==> src/rtl/ram_iir_allpole_pkg.sv <==
// Shared types and helpers for the RAM-based all-pole IIR filter.
// Optional saturation of the result is enabled with the IIR_SAT_EN macro.
package iir_pkg;

  typedef enum logic [2:0] {
    CLEAR_S,
    IDLE_S,
    RUN_S,
    LAST_S,
    WRITE_S
  } state_e;

  // Accumulator width: product after the shift needs DW+1 bits, plus growth over ORDER taps.
  function automatic int unsigned acc_width(input int unsigned dw, input int unsigned order);
    return dw + 2 + $clog2(order);
  endfunction

  // Clamp a sign-extended value to the signed range of a dw-bit word.
  function automatic logic signed [63:0] sat_narrow(input logic signed [63:0] v,
                                                    input int unsigned     dw);
    logic signed [63:0] hi;
    logic signed [63:0] lo;
    hi = (64'sd1 <<< (dw - 1)) - 64'sd1;
    lo = -(64'sd1 <<< (dw - 1));
    if (v > hi) begin
      return hi;
    end else if (v < lo) begin
      return lo;
    end
    return v;
  endfunction

endpackage

==> src/rtl/ram_iir_allpole_if.sv <==
// Sample-in / result-out handshake of the all-pole IIR filter.
// Signal names keep the filter's point of view: _i into the filter, _o out of it.
interface ram_iir_allpole_if #(
  parameter int unsigned DW = 16
) ();

  logic          sample_valid_i;
  logic [DW-1:0] data_i;
  logic          ready_o;
  logic [DW-1:0] data_o;
  logic          data_valid_o;

  // Sample source side.
  modport master (
    output sample_valid_i,
    output data_i,
    input  ready_o,
    input  data_o,
    input  data_valid_o
  );

  // Filter side.
  modport slave (
    input  sample_valid_i,
    input  data_i,
    output ready_o,
    output data_o,
    output data_valid_o
  );

endinterface

==> src/rtl/iir_mac.sv <==
// Multiply-accumulate for the all-pole filter: signed y*a, arithmetic shift right by DW-1
// (floor), summed into a registered accumulator with clear and enable.
module iir_mac #(
  parameter int unsigned DW    = 16,
  parameter int unsigned ACC_W = 23
) (
  input  logic                    clk_i,
  input  logic                    srst_n_i,
  input  logic                    clr_i,
  input  logic                    en_i,
  input  logic [DW-1:0]           y_i,
  input  logic [DW-1:0]           a_i,
  output logic signed [ACC_W-1:0] acc_o
);

  logic signed [2*DW-1:0]  prod;
  logic signed [ACC_W-1:0] term;
  logic signed [ACC_W-1:0] acc_d;
  logic signed [ACC_W-1:0] acc_q;

  // Product, Q-shift and next accumulator value; clear wins over enable.
  always_comb begin
    prod  = $signed(y_i) * $signed(a_i);
    term  = ACC_W'(prod >>> (DW - 1));
    acc_d = acc_q;
    if (clr_i) begin
      acc_d = '0;
    end else if (en_i) begin
      acc_d = acc_q + term;
    end
  end

  // Accumulator register.
  always_ff @(posedge clk_i) begin
    if (!srst_n_i) begin
      acc_q <= '0;
    end else begin
      acc_q <= acc_d;
    end
  end

  assign acc_o = acc_q;

endmodule

==> src/rtl/ram.sv <==
// Simple dual-port RAM: one write port, one read port with a registered (1-cycle) read.
module ram #(
  parameter int unsigned DW       = 16,
  parameter int unsigned DEPTH    = 32,
  parameter int unsigned AW       = 5,
  parameter string       RAMSTYLE = "M9K"
) (
  input  logic          clk_i,
  input  logic          we_i,
  input  logic [AW-1:0] waddr_i,
  input  logic [DW-1:0] wdata_i,
  input  logic [AW-1:0] raddr_i,
  output logic [DW-1:0] rdata_o
);

  (* ramstyle = RAMSTYLE *) logic [DW-1:0] mem [DEPTH];

  // Write when enabled; read is always registered.
  always_ff @(posedge clk_i) begin
    if (we_i) begin
      mem[waddr_i] <= wdata_i;
    end
    rdata_o <= mem[raddr_i];
  end

endmodule

==> src/rtl/rom.sv <==
// Coefficient ROM with a registered (1-cycle) read.
// Contents come from INIT (word i at bits [i*DW +: DW]); FILE names the matching
// memory image handed to the vendor flow.
module rom #(
  parameter int unsigned           DW    = 16,
  parameter int unsigned           DEPTH = 32,
  parameter int unsigned           AW    = 5,
  parameter string                 FILE  = "none.mem",
  parameter logic [DEPTH*DW-1:0]   INIT  = '0
) (
  input  logic          clk_i,
  input  logic [AW-1:0] addr_i,
  output logic [DW-1:0] rdata_o
);

  // Registered lookup.
  always_ff @(posedge clk_i) begin
    rdata_o <= INIT[addr_i*DW +: DW];
  end

endmodule

==> src/rtl/ram_iir_allpole.sv <==
// All-pole IIR: y[n] = x[n] - sum_{k=1..ORDER} a_k * y[n-k], one MAC per clock.
// Output history is a circular buffer in RAM, coefficients a_1..a_ORDER in ROM.
// Define IIR_SAT_EN to clamp the result instead of wrapping it.
module ram_iir_allpole
  import iir_pkg::*;
#(
  parameter int unsigned         DW          = 16,
  parameter int unsigned         ORDER       = 32,
  parameter string               COEFFS_FILE = "none.mem",
  parameter string               RAMSTYLE    = "M9K",
  parameter logic [ORDER*DW-1:0] COEFFS      = '0
) (
  input logic             clk_i,
  input logic             srst_n_i,
  ram_iir_allpole_if.slave bus_io
);

  localparam int unsigned   ACC_W    = acc_width(DW, ORDER);
  localparam int unsigned   YW       = ACC_W + 1;
  localparam int unsigned   AW       = $clog2(ORDER);
  localparam logic [AW-1:0] LastAddr = AW'(ORDER - 1);

  state_e        state_q, state_d;
  logic [AW-1:0] cnt_q, cnt_d;
  logic [AW-1:0] rptr_q, rptr_d;
  logic [AW-1:0] wptr_q, wptr_d;
  logic [DW-1:0] x_q, x_d;
  logic [DW-1:0] data_q, data_d;
  logic          valid_q, valid_d;
  logic          rd_vld_q;

  logic          accept;
  logic          ready;
  logic          ram_we;
  logic [AW-1:0] ram_waddr;
  logic [DW-1:0] ram_wdata;
  logic [DW-1:0] hist_rdata;
  logic [DW-1:0] coef_rdata;

  logic signed [ACC_W-1:0] acc;
  logic signed [YW-1:0]    y_full;
  logic [DW-1:0]           y_nar;

  function automatic logic [AW-1:0] ptr_dec(input logic [AW-1:0] p);
    return (p == '0) ? LastAddr : p - AW'(1);
  endfunction

  function automatic logic [AW-1:0] ptr_inc(input logic [AW-1:0] p);
    return (p == LastAddr) ? '0 : p + AW'(1);
  endfunction

  assign accept = (state_q == IDLE_S) && bus_io.sample_valid_i;

  ram #(
    .DW       (DW),
    .DEPTH    (ORDER),
    .AW       (AW),
    .RAMSTYLE (RAMSTYLE)
  ) u_hist (
    .clk_i   (clk_i),
    .we_i    (ram_we),
    .waddr_i (ram_waddr),
    .wdata_i (ram_wdata),
    .raddr_i (rptr_q),
    .rdata_o (hist_rdata)
  );

  rom #(
    .DW    (DW),
    .DEPTH (ORDER),
    .AW    (AW),
    .FILE  (COEFFS_FILE),
    .INIT  (COEFFS)
  ) u_coef (
    .clk_i   (clk_i),
    .addr_i  (cnt_q),
    .rdata_o (coef_rdata)
  );

  // Reads land one cycle after issue, so the MAC runs on the cycle after each RUN_S cycle.
  iir_mac #(
    .DW    (DW),
    .ACC_W (ACC_W)
  ) u_mac (
    .clk_i    (clk_i),
    .srst_n_i (srst_n_i),
    .clr_i    (accept),
    .en_i     (rd_vld_q),
    .y_i      (hist_rdata),
    .a_i      (coef_rdata),
    .acc_o    (acc)
  );

  // Result: x minus feedback sum, narrowed to DW bits.
`ifdef IIR_SAT_EN
  always_comb begin
    y_full = YW'($signed(x_q)) - YW'(acc);
    y_nar  = DW'(sat_narrow(64'(y_full), DW));
  end
`else
  logic unused_y_hi;
  always_comb begin
    y_full      = YW'($signed(x_q)) - YW'(acc);
    y_nar       = y_full[DW-1:0];
    unused_y_hi = ^y_full[YW-1:DW];
  end
`endif

  // State and datapath registers.
  always_ff @(posedge clk_i) begin
    if (!srst_n_i) begin
      state_q  <= CLEAR_S;
      cnt_q    <= '0;
      rptr_q   <= '0;
      wptr_q   <= '0;
      x_q      <= '0;
      data_q   <= '0;
      valid_q  <= 1'b0;
      rd_vld_q <= 1'b0;
    end else begin
      state_q  <= state_d;
      cnt_q    <= cnt_d;
      rptr_q   <= rptr_d;
      wptr_q   <= wptr_d;
      x_q      <= x_d;
      data_q   <= data_d;
      valid_q  <= valid_d;
      rd_vld_q <= (state_q == RUN_S);
    end
  end

  // Next-state and pointer sequencing.
  always_comb begin
    state_d = state_q;
    cnt_d   = cnt_q;
    rptr_d  = rptr_q;
    wptr_d  = wptr_q;
    x_d     = x_q;
    data_d  = data_q;
    valid_d = 1'b0;
    case (state_q)
      CLEAR_S: begin
        cnt_d = cnt_q + AW'(1);
        if (cnt_q == LastAddr) begin
          cnt_d   = '0;
          state_d = IDLE_S;
        end
      end
      IDLE_S: begin
        if (bus_io.sample_valid_i) begin
          x_d     = bus_io.data_i;
          cnt_d   = '0;
          rptr_d  = ptr_dec(wptr_q);
          state_d = RUN_S;
        end
      end
      RUN_S: begin
        cnt_d  = cnt_q + AW'(1);
        rptr_d = ptr_dec(rptr_q);
        if (cnt_q == LastAddr) begin
          cnt_d   = '0;
          state_d = LAST_S;
        end
      end
      LAST_S: begin
        state_d = WRITE_S;
      end
      WRITE_S: begin
        data_d  = y_nar;
        valid_d = 1'b1;
        wptr_d  = ptr_inc(wptr_q);
        state_d = IDLE_S;
      end
      default: begin
        cnt_d   = '0;
        state_d = CLEAR_S;
      end
    endcase
  end

  // History write port and handshake outputs.
  always_comb begin
    ready     = (state_q == IDLE_S);
    ram_we    = 1'b0;
    ram_waddr = wptr_q;
    ram_wdata = y_nar;
    case (state_q)
      CLEAR_S: begin
        ram_we    = 1'b1;
        ram_waddr = cnt_q;
        ram_wdata = '0;
      end
      WRITE_S: begin
        ram_we = 1'b1;
      end
      default: begin
        ram_we = 1'b0;
      end
    endcase
  end

  assign bus_io.ready_o      = ready;
  assign bus_io.data_o       = data_q;
  assign bus_io.data_valid_o = valid_q;

endmodule

==> src/flat_wrapper.sv <==
// flat-port wrapper written by rule: the top's interface ports become plain ports
module ram_iir_allpole_flat import iir_pkg::*;
#(
  parameter int unsigned         DW          = 16,
  parameter int unsigned         ORDER       = 32,
  parameter string               COEFFS_FILE = "        ",
  parameter string               RAMSTYLE    = "   ",
  parameter logic [ORDER*DW-1:0] COEFFS      = '0
)
  (clk_i, srst_n_i, bus_io_sample_valid_i, bus_io_data_i, bus_io_ready_o, bus_io_data_o, bus_io_data_valid_o);
  ram_iir_allpole_if #(.DW(DW)) bus_io_i ();
  input logic clk_i;
  input logic srst_n_i;
  input wire logic [$bits(bus_io_i.sample_valid_i)-1:0] bus_io_sample_valid_i;
  input wire logic [$bits(bus_io_i.data_i)-1:0] bus_io_data_i;
  output wire logic [$bits(bus_io_i.ready_o)-1:0] bus_io_ready_o;
  output wire logic [$bits(bus_io_i.data_o)-1:0] bus_io_data_o;
  output wire logic [$bits(bus_io_i.data_valid_o)-1:0] bus_io_data_valid_o;
  assign bus_io_i.sample_valid_i = bus_io_sample_valid_i;
  assign bus_io_i.data_i = bus_io_data_i;
  assign bus_io_ready_o = bus_io_i.ready_o;
  assign bus_io_data_o = bus_io_i.data_o;
  assign bus_io_data_valid_o = bus_io_i.data_valid_o;
  ram_iir_allpole #(.DW(DW), .ORDER(ORDER), .COEFFS_FILE(COEFFS_FILE), .RAMSTYLE(RAMSTYLE), .COEFFS(COEFFS)) u_core (.clk_i(clk_i), .srst_n_i(srst_n_i), .bus_io(bus_io_i));
endmodule
==> config.mk <==
export PLATFORM = ihp-sg13g2
export DESIGN_NAME = ram_iir_allpole_flat
export DESIGN_NICKNAME = d
export VERILOG_FILES = /design/src/rtl/ram_iir_allpole_pkg.sv /design/src/rtl/ram_iir_allpole_if.sv /design/src/rtl/iir_mac.sv /design/src/rtl/ram.sv /design/src/rtl/rom.sv /design/src/rtl/ram_iir_allpole.sv /design/src/flat_wrapper.sv
export SDC_FILE = /design/constraint.sdc
export NUM_CORES = 1
export LEC_CHECK = 0
export BUFFER_PORTS_ARGS = -buffer_cell sg13g2_buf_2
export CORE_ASPECT_RATIO = 0.7
export CORE_MARGIN = 22
export CORE_UTILIZATION = 35
export CTS_CLUSTER_SIZE = 4
export DETAILED_ROUTE_END_ITERATION = 16
export PLACE_DENSITY = 0.54
export SYNTH_ARGS = -nofsm -noshare
export SYNTH_HDL_FRONTEND = slang
export SYNTH_SLANG_ARGS = --single-unit
==> constraint.sdc <==
create_clock -name clk_i -period 1.4 [get_ports clk_i]
set_input_delay 0.07 -clock clk_i [delete_from_list [all_inputs] [get_ports clk_i]]
set_output_delay 0.07 -clock clk_i [all_outputs]
set_load 0.01 [all_outputs]
==> ihp-sg13g2_excerpts/config.mk <==
# Excerpt of ihp-sg13g2/config.mk
# The design's config.mk overrides what is set with ?=.
export DONT_USE_CELLS += \
sg13g2_lgcp_1 \
sg13g2_sighold \
sg13g2_slgcp_1 \
sg13g2_dfrbp_2
export IO_PLACER_V ?= Metal2
export IO_PLACER_H ?= Metal3
export CORE_MARGIN ?= 17.5
export PLACE_DENSITY ?= 0.65
export MIN_ROUTING_LAYER    ?= Metal2
export MAX_ROUTING_LAYER    ?= Metal5
==> ihp-sg13g2_excerpts/tech.lef <==
# Excerpt of ihp-sg13g2/lef/sg13g2_tech.lef
LAYER Metal1
  TYPE ROUTING ;
  DIRECTION HORIZONTAL ;
  PITCH 0.42 ;
  WIDTH 0.16 ;
END Metal1
LAYER Metal2
  TYPE ROUTING ;
  DIRECTION VERTICAL ;
  PITCH 0.48 ;
  WIDTH 0.20 ;
END Metal2
LAYER Metal3
  TYPE ROUTING ;
  DIRECTION HORIZONTAL ;
  PITCH 0.42 ;
  WIDTH 0.20 ;
END Metal3
LAYER Metal4
  TYPE ROUTING ;
  DIRECTION VERTICAL ;
  PITCH 0.48 ;
  WIDTH 0.20 ;
END Metal4
LAYER Metal5
  TYPE ROUTING ;
  DIRECTION HORIZONTAL ;
  PITCH 0.42 ;
  WIDTH 0.20 ;
END Metal5
# Excerpt of ihp-sg13g2/lef/sg13g2_stdcell.lef
SITE CoreSite
  CLASS CORE ;
  SIZE 0.48 BY 3.78 ;
END CoreSite
==> ihp-sg13g2_excerpts/setRC.tcl <==
# Excerpt of ihp-sg13g2/setRC.tcl
# kohm/um and pF/um, for estimates until the routed wires are extracted.
set_layer_rc -layer Metal2 -resistance 2.53519E-03 -capacitance 1.69121E-04
set_layer_rc -layer Metal3 -resistance 1.54329E-03 -capacitance 1.82832E-04
set_layer_rc -layer Metal4 -resistance 6.31424E-04 -capacitance 1.66454E-04
set_layer_rc -layer Metal5 -resistance 6.84051E-04 -capacitance 8.57431E-05
set_wire_rc -signal -resistance 2.07259E-03 -capacitance 1.73072E-04
set_wire_rc -clock -resistance 2.48603E-03 -capacitance 1.44812E-04
==> ihp-sg13g2_excerpts/cells.lib <==
/* Parts of the Liberty data used for synthesis and timing (excerpt, values as in the source). It
   holds, for a selection of cell families, the type with the most instances after synthesis of the
   first run. It also covers part of the worst setup path after synthesis of the first run. Some of
   that path's arcs have their delay table, in full. Other cells, attributes and tables are omitted.
   */
/* ihp-sg13g2/lib/sg13g2_stdcell_typ_1p20V_25C.lib */
library (sg13g2_stdcell_typ_1p20V_25C) {
  delay_model : table_lookup;
  capacitive_load_unit (1,pf);
  leakage_power_unit : "1pW";
  time_unit : "1ns";
  voltage_unit : "1V";
  nom_temperature : 25;
  nom_voltage : 1.2;
  operating_conditions (sg13g2_stdcell_typ_1p20V_25C) {
    process : 1;
    temperature : 25;
    voltage : 1.2;
  }
  lu_table_template (TIMING_DELAY_7x7ds1) {
    variable_1 : input_net_transition;
    variable_2 : total_output_net_capacitance;
  }
  cell (sg13g2_and2_1) {
    area : 9.072;
    cell_leakage_power : 137.61;
    pin (X) {
      direction : "output";
      function : "(A*B)";
    }
    pin (A) {
      direction : "input";
      capacitance : 0.00254256;
    }
    pin (B) {
      direction : "input";
      capacitance : 0.00253612;
    }
  }
  cell (sg13g2_dfrbpq_1) {
    area : 48.9888;
    cell_leakage_power : 510.516;
    pin (Q) {
      direction : "output";
      function : "IQ";
      timing () {
        related_pin : "CLK";
        timing_sense : non_unate;
        timing_type : rising_edge;
        cell_fall (TIMING_DELAY_7x7ds1) {
          index_1 ("0.0186, 0.0966, 0.174, 0.3294, 0.6408, 1.263, 2.5074");
          index_2 ("0.001, 0.0234, 0.039, 0.0648, 0.108, 0.18, 0.3");
          values ( \
            "0.154285, 0.209118, 0.243731, 0.300859, 0.396453, 0.555453, 0.820278", \
            "0.191894, 0.246853, 0.281603, 0.338701, 0.434144, 0.593605, 0.857955", \
            "0.217177, 0.272107, 0.306819, 0.363899, 0.459339, 0.618299, 0.883161", \
            "0.253708, 0.308658, 0.343414, 0.400468, 0.495945, 0.654813, 0.919667", \
            "0.304544, 0.359502, 0.394272, 0.451322, 0.546755, 0.705678, 0.97054", \
            "0.373717, 0.428682, 0.463415, 0.520528, 0.615938, 0.774976, 1.03977", \
            "0.460282, 0.51517, 0.549932, 0.607023, 0.702482, 0.861511, 1.12629" \
          );
        }
      }
    }
    pin (CLK) {
      direction : "input";
      capacitance : 0.00276968;
    }
    pin (D) {
      direction : "input";
      capacitance : 0.00141962;
    }
    pin (RESET_B) {
      direction : "input";
      capacitance : 0.00508666;
    }
    ff (IQ,IQN) {
      clear : "RESET_B'";
      clocked_on : "CLK";
      next_state : "D";
    }
  }
  cell (sg13g2_mux2_2) {
    area : 19.9584;
    cell_leakage_power : 309.292;
    pin (X) {
      direction : "output";
      function : "(!S*A0)+(S*A1)";
    }
    pin (A0) {
      direction : "input";
      capacitance : 0.00277208;
    }
    pin (A1) {
      direction : "input";
      capacitance : 0.00287527;
    }
    pin (S) {
      direction : "input";
      capacitance : 0.00504218;
    }
  }
  cell (sg13g2_nand3_1) {
    area : 9.072;
    cell_leakage_power : 87.1848;
    pin (Y) {
      direction : "output";
      function : "!(A*B*C)";
    }
    pin (A) {
      direction : "input";
      capacitance : 0.00287977;
    }
    pin (B) {
      direction : "input";
      capacitance : 0.00300949;
    }
    pin (C) {
      direction : "input";
      capacitance : 0.00297917;
    }
  }
  cell (sg13g2_nor2_2) {
    area : 10.8864;
    pin (Y) {
      direction : "output";
      function : "!(A+B)";
      timing () {
        related_pin : "B";
        timing_sense : negative_unate;
        timing_type : combinational;
        cell_rise (TIMING_DELAY_7x7ds1) {
          index_1 ("0.0186, 0.0966, 0.174, 0.3294, 0.6408, 1.263, 2.5074");
          index_2 ("0.001, 0.0234, 0.039, 0.0648, 0.108, 0.18, 0.3");
          values ( \
            "0.0310609, 0.0993172, 0.144975, 0.219761, 0.344584, 0.552478, 0.899323", \
            "0.0515849, 0.133242, 0.179925, 0.255235, 0.380412, 0.588677, 0.935714", \
            "0.062146, 0.161613, 0.212425, 0.289809, 0.415365, 0.623506, 0.970105", \
            "0.0767924, 0.204997, 0.266687, 0.354271, 0.486423, 0.696637, 1.04305", \
            "0.0960221, 0.26652, 0.346924, 0.456857, 0.612191, 0.839146, 1.19266", \
            "0.121341, 0.34647, 0.454533, 0.599503, 0.797765, 1.07213, 1.46405", \
            "0.153764, 0.45101, 0.594452, 0.790402, 1.05603, 1.41106, 1.90204" \
          );
        }
      }
    }
    pin (A) {
      direction : "input";
      capacitance : 0.00580332;
    }
    pin (B) {
      direction : "input";
      capacitance : 0.00560432;
    }
  }
  cell (sg13g2_o21ai_1) {
    area : 9.072;
    cell_leakage_power : 126.64;
    pin (Y) {
      direction : "output";
      function : "!((A1+A2)*B1)";
    }
    pin (A1) {
      direction : "input";
      capacitance : 0.00337155;
    }
    pin (A2) {
      direction : "input";
      capacitance : 0.0033406;
    }
    pin (B1) {
      direction : "input";
      capacitance : 0.00320963;
    }
  }
}
# Yosys cells after proc, flatten, opt, wreduce, memory -nomap -nowiden
# Memories as Yosys holds them, arrays and structs flattened. A register that Yosys moved wholly into a read port is not among the register bits.
# Index checks and enable logic that the tools add are counted.
# totals
latchBits,0
in_bits,19
rom_bits,0
mem_bits_rw,512
ff_bits,91
mem_count,1
word_cells,61
# memory_table
name,words,word_bits,rd,rd_ports_with_merged_regs,wr,line,rtl
u_core.u_hist.mem,32,16,1,1,1,ram.sv:16,(* ramstyle = RAMSTYLE *) logic [DW-1:0] mem [DEPTH];
# classes
shifts,1
add_sub_neg,6
div_mod_pow,0
n_bitwise,2
n_reduce_logical,13
order_cmp,0
mul,1
muxes,18
n_eq_ne,9
# op_table
op,count
"512-bit by 10-bit variable part select with 16-bit output, first input constant",1
5-bit two-way mux,7
16-bit by 16-bit multiplier with 32-bit output,1
23-bit by 17-bit adder with 23-bit output,1
16-bit two-way mux,1
16-bit subtractor,1
3-bit case mux with 5 select lines,1
5-bit case mux with 3 select lines,1
"5-bit by 1-bit adder with 5-bit output, second input constant",2
"5-bit == test, second input constant",2
5-bit logical NOT,2
5-bit case mux with 2 select lines,1
"5-bit by 1-bit subtractor with 5-bit output, second input constant",2
3-bit two-way mux,3
2-bit OR reduction,4
"3-bit by 2-bit == test with 1-bit output, second input constant",2
2-bit AND reduction,3
1-bit two-way mux,4
"2-bit inequality test, second input constant",2
"3-bit by 1-bit == test with 1-bit output, second input constant",1
"3-bit == test, second input constant",1
3-bit logical NOT,1
3-bit AND reduction,1
"2-bit by 1-bit inequality test with 1-bit output, second input constant",1
3 further kinds,4

# Logic depth before layout (Yosys ltp)
# Gate-level depths: netlist of the first run.
# logic_depth
depth_word,5
depth_mapped,7

# Cells and area by module
# Synthesis of the first run repeated with hierarchy kept, for this count alone.
# hier_totals
hier_cells,4820
area_unflattened_um2,81440.0
# by_module_without_submodules
mod,cells_each,instances,area_each_um2,seq_area_each_um2
ram,1588,1,45862.2,25866.1
iir_mac,2827,1,29759.1,1126.7
ram_iir_allpole,388,1,5695.3,2547.4
rom,17,1,123.4,0.0

# Worst setup path after synthesis of the first run
# Ideal clock, no wire load.
# synth_timing
path_kind,register -> register
start,register u_core.state_q[0]
end,"register u_core.data_q[12], in the netlist u_core.bus_io.data_o[12]"
path_slack_ps,450
setup_ps,117
period_less_slack_ps,950
stages_incl_launch_ff,8
path_buffers,3
arrival_time_ps,833
path_cell_list,dfrbpq_1 buf_16 nand2b_2 nor2_2 buf_8 buf_16 mux2_1 and2_1
# synth_between
elab_chain_len,1
# synth_lines
element,line,rtl
"start, declared",ram_iir_allpole.sv:23,"state_e state_q, state_d;"
"start signal, assigned",ram_iir_allpole.sv:121,state_q <= state_d;
3-bit == test,ram_iir_allpole.sv:141,case (state_q)
"end signal, assigned",ram_iir_allpole.sv:126,data_q <= data_d;
"end, declared",ram_iir_allpole.sv:28,"logic [DW-1:0] data_q, data_d;"
# Every way passes these cells.
# A chain may end at the register's enable or synchronous reset.

# Worst setup path after layout of the first run
# layout_timing
start,register u_core.state_q[2]
end,"register u_core.data_q[0], in the netlist u_core.bus_io.data_o[0]"
# Same word-level chain as after synthesis.

# Cells and area after synthesis of the first run, for the excerpt's cell types
# synth_cells_by_type
cell_type,count,total_area_um2
dfrbpq_1,41,2008.5
o21ai_1,22,199.6
nand3_1,20,181.4
and2_1,18,163.3
mux2_2,8,159.7
nor2_2,2,21.8
other types (19),74,878.1
all cells,185,3612.4

# Cell delays on the worst setup path before layout of the first run
# Ideal clock, no wire load.
# synth_path_start
path_kind,register -> register
launch_clk_at_ns,0.0000
# synth_path_arcs
cell_type,arc,edge_in_out,in_slew_ns,load_cap_pF,cell_delay_ns,t_out_ns
dfrbpq_1,CLK to Q,rise to fall,0.0000,0.0168,0.1839,0.1839
buf_16,A to X,fall to fall,0.0597,0.0302,0.0879,0.2718
nand2b_2,A_N to Y,fall to fall,0.0230,0.0086,0.1036,0.3753
nor2_2,B to Y,fall to rise,0.0550,0.0087,0.0663,0.4416
buf_8,A to X,rise to rise,0.0596,0.0580,0.0983,0.5399
buf_16,A to X,rise to rise,0.0435,0.0465,0.0770,0.6169
mux2_1,S to X,rise to fall,0.0266,0.0025,0.1464,0.7633
and2_1,B to X,fall to fall,0.0343,0.0014,0.0698,0.8330
# synth_capture
arrival_time_ns,0.8330
required_time_ns,1.2829
path_slack_ns,0.4498

==> impl_metrics.tcl, run 1 <==
set metrics [dict create \
    clk_latency_ns 0.23 \
    min-delay-start "bus_io_data_i[4]" \
    cap_violations 0 \
    final_hold_viol_count 0 \
    relSlewSlack 0.933 \
    swShare 0.145 \
    route.metal3.wl_um 2850 \
    synth_comb_area_leader "simple AND/OR/NAND/NOR gates" \
    fmax_mhz 916 \
    pwr_density_cell_mw_per_mm2 495 \
    track_usage 0.0417 \
    htreeDepth 3 \
    drt-metal2-wl_um 3220 \
    hp-class "in2reg" \
    wl_per_cell_um 20.8 \
    ys_seq_area_frac 0.556 \
    critPathKind "reg2reg" \
    dp_hpwl_um 4610 \
    die_h_um 129 \
    yosys-mux-area-fraction 0.0844 \
    timing.final.ws_setup_ns 0.308 \
    yosys.area_share.simple 0.200 \
    numCtsBuffers 9 \
    power_frac_comb 0.037 \
    clk_pin_slew_ns 0.04 \
    crit_path_start_kind "flip-flop" \
    dieArea_mm2 0.0213 \
    antenna_cells_inserted 0 \
    power_uw 2200 \
    drtPass1Iterations 4 \
    status "finished clean" \
    cts_buffer_depth 2 \
    final.min_clock_period_ns 1.09 \
    netlist.top_cell.by_area "dfrbpq_1" \
    area_delta_synth_final_pct 22.9 \
    p_clk_frac 0.239 \
    cp_data_required_time_ns 1.52 \
    synthCells 185 \
    grt_pass1_vias 1561 \
    ys.warnings.count 1 \
    tapCellCount 0 \
    ys_types 25 \
    rows 22 \
    rsz0062_at_grt "no" \
    ys_ff_latch 41 \
    coreArea_mm2 0.0101 \
    r2r_slack_ns 0.31 \
    synth_compound_area_frac 0.0788 \
    wl_metal4_um 16 \
    peakVddDrop_uv 6980 \
    ant_nets 0 \
    cts_resized 0 \
    slew_viol_final 0 \
    period_share 0.780 \
    min_to "u_core.x_q[4]" \
    start_util 0.359 \
    arrival_ns 1.21 \
    fin_tns_setup_ns 0 \
    ys_top_cells_by_count "41 x dfrbpq_1, 22 x o21ai_1, 20 x nand3_1" \
    fin_nets 306 \
    grt-ovfl-total 0 \
    cts_tree "built" \
    vias_per_cell 4.96 \
    pre_cts_slack_ns 0.315 \
    grt_pass1_wl_um 9470 \
    ys.flop_type "dfrbpq_1" \
    post-cts-setup-buffer-count 0 \
    io_pins 37 \
    synth.top_cell.area_share 0.556 \
    cellLeakagePower_uw 0.366 \
    post-synth-top-count-cell "dfrbpq_1" \
    reg2reg_to "u_core.bus_io.data_o[0]" \
    r2r_cells 5 \
    cts_sinks 41 \
    drv_fanout 0 \
    power.share.sequential 0.724 \
    routabilityCongestion 0.456 \
    grt_max_degree 9 \
    postSynthAreaPerCell_um2 19.5 \
    r2r_start "u_core.state_q[2]" \
    final_core_util 0.441 \
    port_buffers 36 \
    root_buffer "buf_4" \
    crit_fanout 8 \
    antenna_found_initial 0 \
    worst_hold_slack_ns 0.00900 \
    worstMarginPinSlew_ns 0.168 \
    final-setup-viol-count 0 \
    skew_ns 0.00230 \
    synthXorXnorAreaFrac 0 \
    die-width_um 165 \
    route.detailed.drc 0 \
    synth_area_leaders "dfrbpq_1 56%, o21ai_1 5.5%, nand3_1 5.0%" \
    synth_area_mm2 0.00361 \
    hold_depth 3 \
    endpoint_kind "flip-flop" \
    drt_iter0_drc 77 \
    p_int_uw 1880 \
    dr_total_vias 1447 \
    net-switching-power_uw 320 \
    drive_gt1_frac 0.209 \
    drt_wl_total_um 6080 \
]
==> power by group through the flow <==
stage	clock, uW	sequential, uW	combinational [uW]
after floorplan	0	1610	35.9
after global placement	0	1610	63.5
after detailed placement	0	1610	63.2
after CTS	548	1590	78.6
after global routing	593	1590	91.2
final	525	1590	81.4
==> flip-flops by register name, summed over array words and instances, names as in the netlist <==
name,cells
u_core.cnt_q,5
u_core.state_q,3
u_core.x_q,16
u_core.bus_io.data_valid_o,1
u_core.bus_io.data_o,16
==> cells by family after synthesis <==
group | Yosys count
and+or+nand+nor | 80
DFF | 41
AOI/OAI and AO/OA | 30
buffers and inverters | 17
muxes | 16
other | 1
==> layer usage <==
layer,share of wire,track usage,vias up
Metal5,0,0,-
Metal4,0.0026,0,0
Metal3,0.47,0.0706,8
Metal2,0.53,0.0997,603
Metal1,-,-,836
==> stage by stage <==
step           area [um^2]  instances
5_1_grt               4440        292
4_1_cts               4420        291
3_3_place_gp          4110        266
6_report              4440        292
3_5_place_dp          4110        266
2_1_floorplan         3900        225
==> how the worst max path moves through the flow <==
| stage | start | endpoint | slack (ns) | depth (start not counted) |
|---|---|---|---|---|
| 2_1_floorplan | u_core.state_q[0] | u_core.bus_io.data_o[12] | 0.45 | 7 |
| 3_3_place_gp | u_core.state_q[2] | u_core.bus_io.data_o[11] | 0.33 | 5 |
| 3_5_place_dp | u_core.state_q[2] | u_core.bus_io.data_o[0] | 0.32 | 5 |
| 4_1_cts | u_core.state_q[2] | u_core.bus_io.data_o[0] | 0.30 | 5 |
| 5_1_grt | u_core.state_q[0] | u_core.x_q[12] | 0.18 | 5 |
| 6_report | u_core.state_q[2] | u_core.bus_io.data_o[0] | 0.31 | 5 |
==> critical path, stage by stage (launching register included) <==
cell and delay (ns):
dfrbpq_1 0.28, nand2b_2 0.09, nor2_2 0.14, buf_2 0.19, mux2_2 0.20, and2_1 0.08
==> cell usage in the layout, fill, tap and decap left out, types with 9 or more instances in the layout <==
cell	count
buf_1	16
buf_4	9
nand2_1	18
dfrbpq_1	41
and2_1	18
o21ai_1	22
nand3_1	20
inv_1	9
dlygate4sd3_1	10
tiehi	41
buf_2	40
==> what timing repair did <==
action | in CTS | in global routing
setup endpoints to repair | 0 | 0
hold buffers | 9 | 1
endpoints found under the hold margin | 9 | 1
==> area by class of cell <==
| cell class | count | area (um^2) |
|---|---|---|
| clock buffers | 9 | 131 |
| clock inverters | 7 | 38.1 |
| fillers | 635 | 5620 |
| inverters | 2 | 10.9 |
| multi-input cells | 126 | 1310 |
| flip-flops and latches | 41 | 2010 |
| tie cells | 41 | 298 |
| repair buffers | 66 | 642 |
No activity file was read; power rests on OpenSTA's default activity.
==> run 2: changes to the inputs <==
==> constraint.sdc (replaced) <==
create_clock -name clk_i -period 1.12 [get_ports clk_i]
set_input_delay 0.056 -clock clk_i [delete_from_list [all_inputs] [get_ports clk_i]]
set_output_delay 0.056 -clock clk_i [all_outputs]
set_load 0.01 [all_outputs]
==> run 2 against run 1 <==
Effect of this change:
- global-route usage increased by 0.072 points
- routed wire length up 2.3%
- worst setup slack got worse by 0.21 ns
- critical endpoint is now u_core.bus_io.data_o[2]
- critical path depth is the same
- clock skew rose by 0.00066 ns
- critical path type unchanged
==> impl_metrics.tcl, run 2 (same netlist as run 1, synthesis figures left out) <==
set metrics [dict create \
    antenna_found_initial 0 \
    track_usage 0.0424 \
    relSlewSlack 0.926 \
    final_hold_viol_count 0 \
    crit_path_start_kind "flip-flop" \
    wl_per_cell_um 20.7 \
    dieArea_mm2 0.0213 \
    min-delay-start "bus_io_sample_valid_i" \
    final-setup-viol-count 0 \
    rows 22 \
    routabilityCongestion 0.455 \
    drtPass1Iterations 4 \
    critPathKind "reg2reg" \
    status "finished clean" \
    cts_buffer_depth 2 \
    wl_metal4_um 53 \
    ant_nets 0 \
    pwr_density_cell_mw_per_mm2 606 \
    p_int_uw 2360 \
    arrival_ns 1.15 \
    rsz0062_at_grt "no" \
    hp-class "in2reg" \
    final.min_clock_period_ns 1.03 \
    io_pins 37 \
    worstMarginPinSlew_ns 0.186 \
    die_h_um 129 \
    cp.depth 5 \
    clk_pin_slew_ns 0.05 \
    die-width_um 165 \
    endpoint_kind "flip-flop" \
    crit_start "u_core.state_q[2]" \
    place_area_mm2 0.00413 \
    drt_iter0_drc 82 \
    r2r_cells 5 \
    area_delta_synth_final_pct 26.3 \
    htreeDepth 3 \
    antenna_cells_inserted 0 \
    drt-metal2-wl_um 3230 \
    max_stage_delay_ns 0.28 \
    root_buffer "buf_4" \
    hold_depth 3 \
    fin_area_mm2 0.00456 \
    skew_ns 0.00296 \
    tapCellCount 0 \
    slew_viol_final 0 \
    fin_tns_setup_ns 0 \
    r2r_start "u_core.state_q[2]" \
    fmax_mhz 975 \
    post-cts-setup-buffer-count 0 \
    port_buffers 36 \
    crit_fanout 7 \
    clk_latency_ns 0.23 \
    swShare 0.147 \
    vias_per_cell 4.96 \
    grt_max_degree 9 \
    final_cell_mix "41 x buf_2, 41 x dfrbpq_1, 41 x tiehi" \
    final_core_util 0.453 \
    grt_pass1_vias 1586 \
    period_share 0.916 \
    route.metal3.wl_um 2930 \
    cts_tree "built" \
    cp_slowest_cell "dfrbpq_1" \
    power_uw 2760 \
    grt-ovfl-total 0 \
    cellLeakagePower_uw 0.363 \
    dr_total_vias 1493 \
    cp_cell_sequence "nand2b_2 -> nor2_2 -> buf_2 -> mux2_2 -> and2_1" \
    cp_data_required_time_ns 1.24 \
    start_util 0.359 \
    power.share.sequential 0.719 \
    coreArea_mm2 0.0101 \
    drv_fanout 0 \
    power_frac_comb 0.041 \
    net-switching-power_uw 407 \
    grt_pass1_wl_um 9580 \
    drt_wl_total_um 6220 \
    peakVddDrop_uv 9500 \
    drive_gt1_frac 0.209 \
    route.detailed.drc 0 \
    dp_hpwl_um 4720 \
    path_delay_family "flip-flops" \
    p_clk_frac 0.240 \
    fin_nets 315 \
    worst-path-buf-inv 1 \
    numCtsBuffers 9 \
    cts_sinks 41 \
    cap_violations 0 \
]
-- run 2: cell count changes in the layout (fill, tap and decap cells not counted), sizes merged --
cell,before,now
buf,65,68
dlygate4sd3,10,16
-- run 2: worst min-delay path, delay by kind of cell --
kind	cells	cell delay, ns
AO/OA/AOI/OAI	1	0.06
buffers and inverters	1	0.07
AND/OR/NAND/NOR	1	0.05
-- run 2: power by group through the flow --
| stage | Sequential [uW] | Combinational [uW] | Clock (uW) |
|---|---|---|---|
| 3_3_place_gp | 2010 | 78.5 | 0 |
| 4_1_cts | 1990 | 113 | 697 |
| 2_1_floorplan | 2010 | 44.9 | 0 |
| 3_5_place_dp | 2010 | 78.6 | 0 |
| 5_1_grt | 1980 | 126 | 753 |
| 6_report | 1990 | 114 | 663 |
-- run 2: repair_timing --
| action | 4_1_cts | 5_1_grt |
|---|---|---|
| resized for setup | 0 | 3 |
| endpoints found under the setup margin | 0 | 9 |
| hold buffers | 16 | 0 |
| endpoints found under the hold margin | 16 | 0 |
-- run 2: final cells by class --
class,instances,area [um^2]
fill,626,5500
sequential,41,2010
multi-input combinational,126,1310
timing repair buffer,75,764
tie,41,298
clock buffer,9,131
clock inverter,7,38.1
inverter,2,10.9
-- run 2: worst paths after layout --
path,slack [ns],end
max,0.09,u_core.bus_io.data_o[2]
min,0.04,u_core.state_q[1]
min reg2reg,0.30,u_core.x_q[5]
max reg2reg,0.09,u_core.bus_io.data_o[2]
-- run 2: metal layers --
| metal | part of all wire | vias to the layer above | GRT usage |
|---|---|---|---|
| Metal5 | 0.00096 | - | 0 |
| Metal4 | 0.0085 | 2 | 0 |
| Metal3 | 0.47 | 19 | 0.0739 |
| Metal2 | 0.52 | 619 | 0.0986 |
| Metal1 | - | 853 | - |
-- run 2: per-stage QoR --
stage | instances | setup slack [ns] | hold WS (ns)
final | 301 | 0.0940 | 0.0355
after global routing | 301 | 0.0138 | 0.0234
after CTS | 301 | 0.0363 | 0.0254
after detailed placement | 269 | 0.0540 | 0.226
after global placement | 269 | 0.106 | 0.223
after floorplan | 225 | 0.170 | 0.155
==> run 3: changes to the inputs <==
--- a/config.mk
+++ b/config.mk
@@ -7,10 +7,10 @@
 export LEC_CHECK = 0
 export BUFFER_PORTS_ARGS = -buffer_cell sg13g2_buf_2
 export CORE_ASPECT_RATIO = 0.7
-export CORE_MARGIN = 22
 export CORE_UTILIZATION = 35
 export CTS_CLUSTER_SIZE = 4
 export DETAILED_ROUTE_END_ITERATION = 16
+export MAX_ROUTING_LAYER = Metal4
 export PLACE_DENSITY = 0.54
 export SYNTH_ARGS = -nofsm -noshare
 export SYNTH_HDL_FRONTEND = slang
==> constraint.sdc (replaced) <==
create_clock -name clk_i -period 1.2 [get_ports clk_i]
set_input_delay 0.06 -clock clk_i [delete_from_list [all_inputs] [get_ports clk_i]]
set_output_delay 0.06 -clock clk_i [all_outputs]
set_load 0.01 [all_outputs]
==> run 3 against run 2 <==
Effect of this change:
- critical path type unchanged
- critical path depth is the same
- largest power group unchanged
- first-iteration DRC count shrank 28%
- cell count shrank 0.33%
- clock power shrank 7.8%
- routed wire length shrank 8.7%
==> impl_metrics.tcl, run 3 (same netlist as run 1, synthesis figures left out) <==
set metrics [dict create \
    track_usage 0.0636 \
    crit_fanout 8 \
    drt_wl_total_um 5680 \
    htreeDepth 3 \
    drt_iter0_drc 59 \
    final_cell_mix "41 x dfrbpq_1, 41 x tiehi, 40 x buf_2" \
    peakVddDrop_uv 8310 \
    r2r_slack_ns 0.16 \
    routabilityCongestion 0.565 \
    path_delay_family "simple AND/OR/NAND/NOR gates" \
    cp_slowest_cell "dfrbpq_1" \
    worst-path-buf-inv 1 \
    period_share 0.867 \
    hp-class "in2reg" \
    fin_area_mm2 0.00454 \
    max_stage_delay_ns 0.23 \
    tapCellCount 0 \
    relSlewSlack 0.927 \
    crit_path_start_kind "flip-flop" \
    root_buffer "buf_4" \
    r2r_start "u_core.state_q[0]" \
    antenna_found_initial 0 \
    arrival_ns 1.14 \
    clk_latency_ns 0.23 \
    port_buffers 36 \
    fin_tns_setup_ns 0 \
    route.detailed.drc 0 \
    numCtsBuffers 9 \
    hold_depth 3 \
    cts_buffer_depth 2 \
    die-width_um 156 \
    min-delay-start "bus_io_data_i[6]" \
    place_area_mm2 0.00413 \
    clk_pin_slew_ns 0.05 \
    drive_gt1_frac 0.203 \
    critPathKind "reg2reg" \
    grt_pass1_vias 1526 \
    timing.final.ws_setup_ns 0.159 \
    slew_viol_final 0 \
    final-setup-viol-count 0 \
    min_to "u_core.x_q[6]" \
    r2r_cells 5 \
    dieArea_mm2 0.0188 \
    drv_fanout 0 \
    cts_tree "built" \
    antenna_cells_inserted 0 \
    cellLeakagePower_uw 0.360 \
    io_pins 37 \
    dr_total_vias 1446 \
    pwr_density_cell_mw_per_mm2 566 \
    vias_per_cell 4.82 \
    dp_hpwl_um 4240 \
    rsz0062_at_grt "no" \
    skew_ns 0.00281 \
    pre_cts_slack_ns 0.116 \
    die_h_um 120 \
    final_hold_viol_count 0 \
    status "finished clean" \
    reg2reg_to "u_core.x_q[11]" \
    cp_data_required_time_ns 1.30 \
    grt-ovfl-total 0 \
    endpoint_kind "flip-flop" \
    fin_nets 314 \
    fmax_mhz 961 \
    grt_max_degree 9 \
    coreArea_mm2 0.0101 \
    grt_pass1_wl_um 9220 \
    post-cts-setup-buffer-count 0 \
    wl_per_cell_um 18.9 \
    start_util 0.359 \
    worstMarginPinSlew_ns 0.182 \
    ant_nets 0 \
    cp_cell_sequence "nor2b_2 -> and3_1 -> buf_2 -> nand3_1 -> o21ai_1" \
    rows 22 \
    final.min_clock_period_ns 1.04 \
    cts_sinks 41 \
    drtPass1Iterations 4 \
    area_delta_synth_final_pct 25.8 \
    cap_violations 0 \
]
run 3: worst max path at each step:
stage                            from                       end  slack [ns]  depth (start not counted)
floorplan           u_core.state_q[0]  u_core.bus_io.data_o[12]        0.25                          7
global placement    u_core.state_q[0]             u_core.x_q[5]        0.17                          5
detailed placement  u_core.state_q[0]            u_core.x_q[11]        0.12                          5
CTS                 u_core.state_q[0]            u_core.x_q[11]         0.1                          5
global route        u_core.state_q[0]           u_core.cnt_q[4]        0.04                          5
finish              u_core.state_q[0]            u_core.x_q[11]        0.16                          5
run 3: final cells by class:
type / count / area, um^2
clock inverters: 7 / 38.1
repair buffers: 74 / 746
inverters: 2 / 10.9
clock buffers: 9 / 131
fillers: 635 / 5520
multi-input cells: 126 / 1310
flip-flops and latches: 41 / 2010
tie cells: 41 / 298
run 3: stage by stage:
step	std cells	hold WS, ns	utilization	total power, uW
global route	300	0.00695	0.452	2680
detailed placement	269	0.227	0.410	1950
finish	300	0.00625	0.452	2570
CTS	299	0.00207	0.450	2600
floorplan	225	0.159	-	1920
global placement	268	0.227	0.410	1950
run 3: worst min-delay path, stage by stage:
cell     delay [ns]
buf_2          0.06
nand3_1        0.04
o21ai_1        0.04
run 3: per-layer routing:
metal	track usage	share of wire	wire length, um	vias up
Metal5	-	0	0	-
Metal4	0	0.00035	2	0
Metal3	0.0836	0.51	2900	2
Metal2	0.101	0.49	2770	592
Metal1	-	-	-	852
run 3: power breakdown:
| group | total (uW) | switching [uW] | internal, uW |
|---|---|---|---|
| logic | 105 | 50.7 | 54.7 |
| clock network | 611 | 318 | 293 |
| registers | 1850 | 4.14 | 1850 |
| total | 2570 | 372 | 2200 |
run 3: timing repair:
| item | 4_1_cts | 5_1_grt |
|---|---|---|
| hold endpoints to repair | 14 | 1 |
| hold buffers | 14 | 1 |
| endpoints found under the setup margin | 0 | 1 |
| gates resized for setup | 0 | 1 |
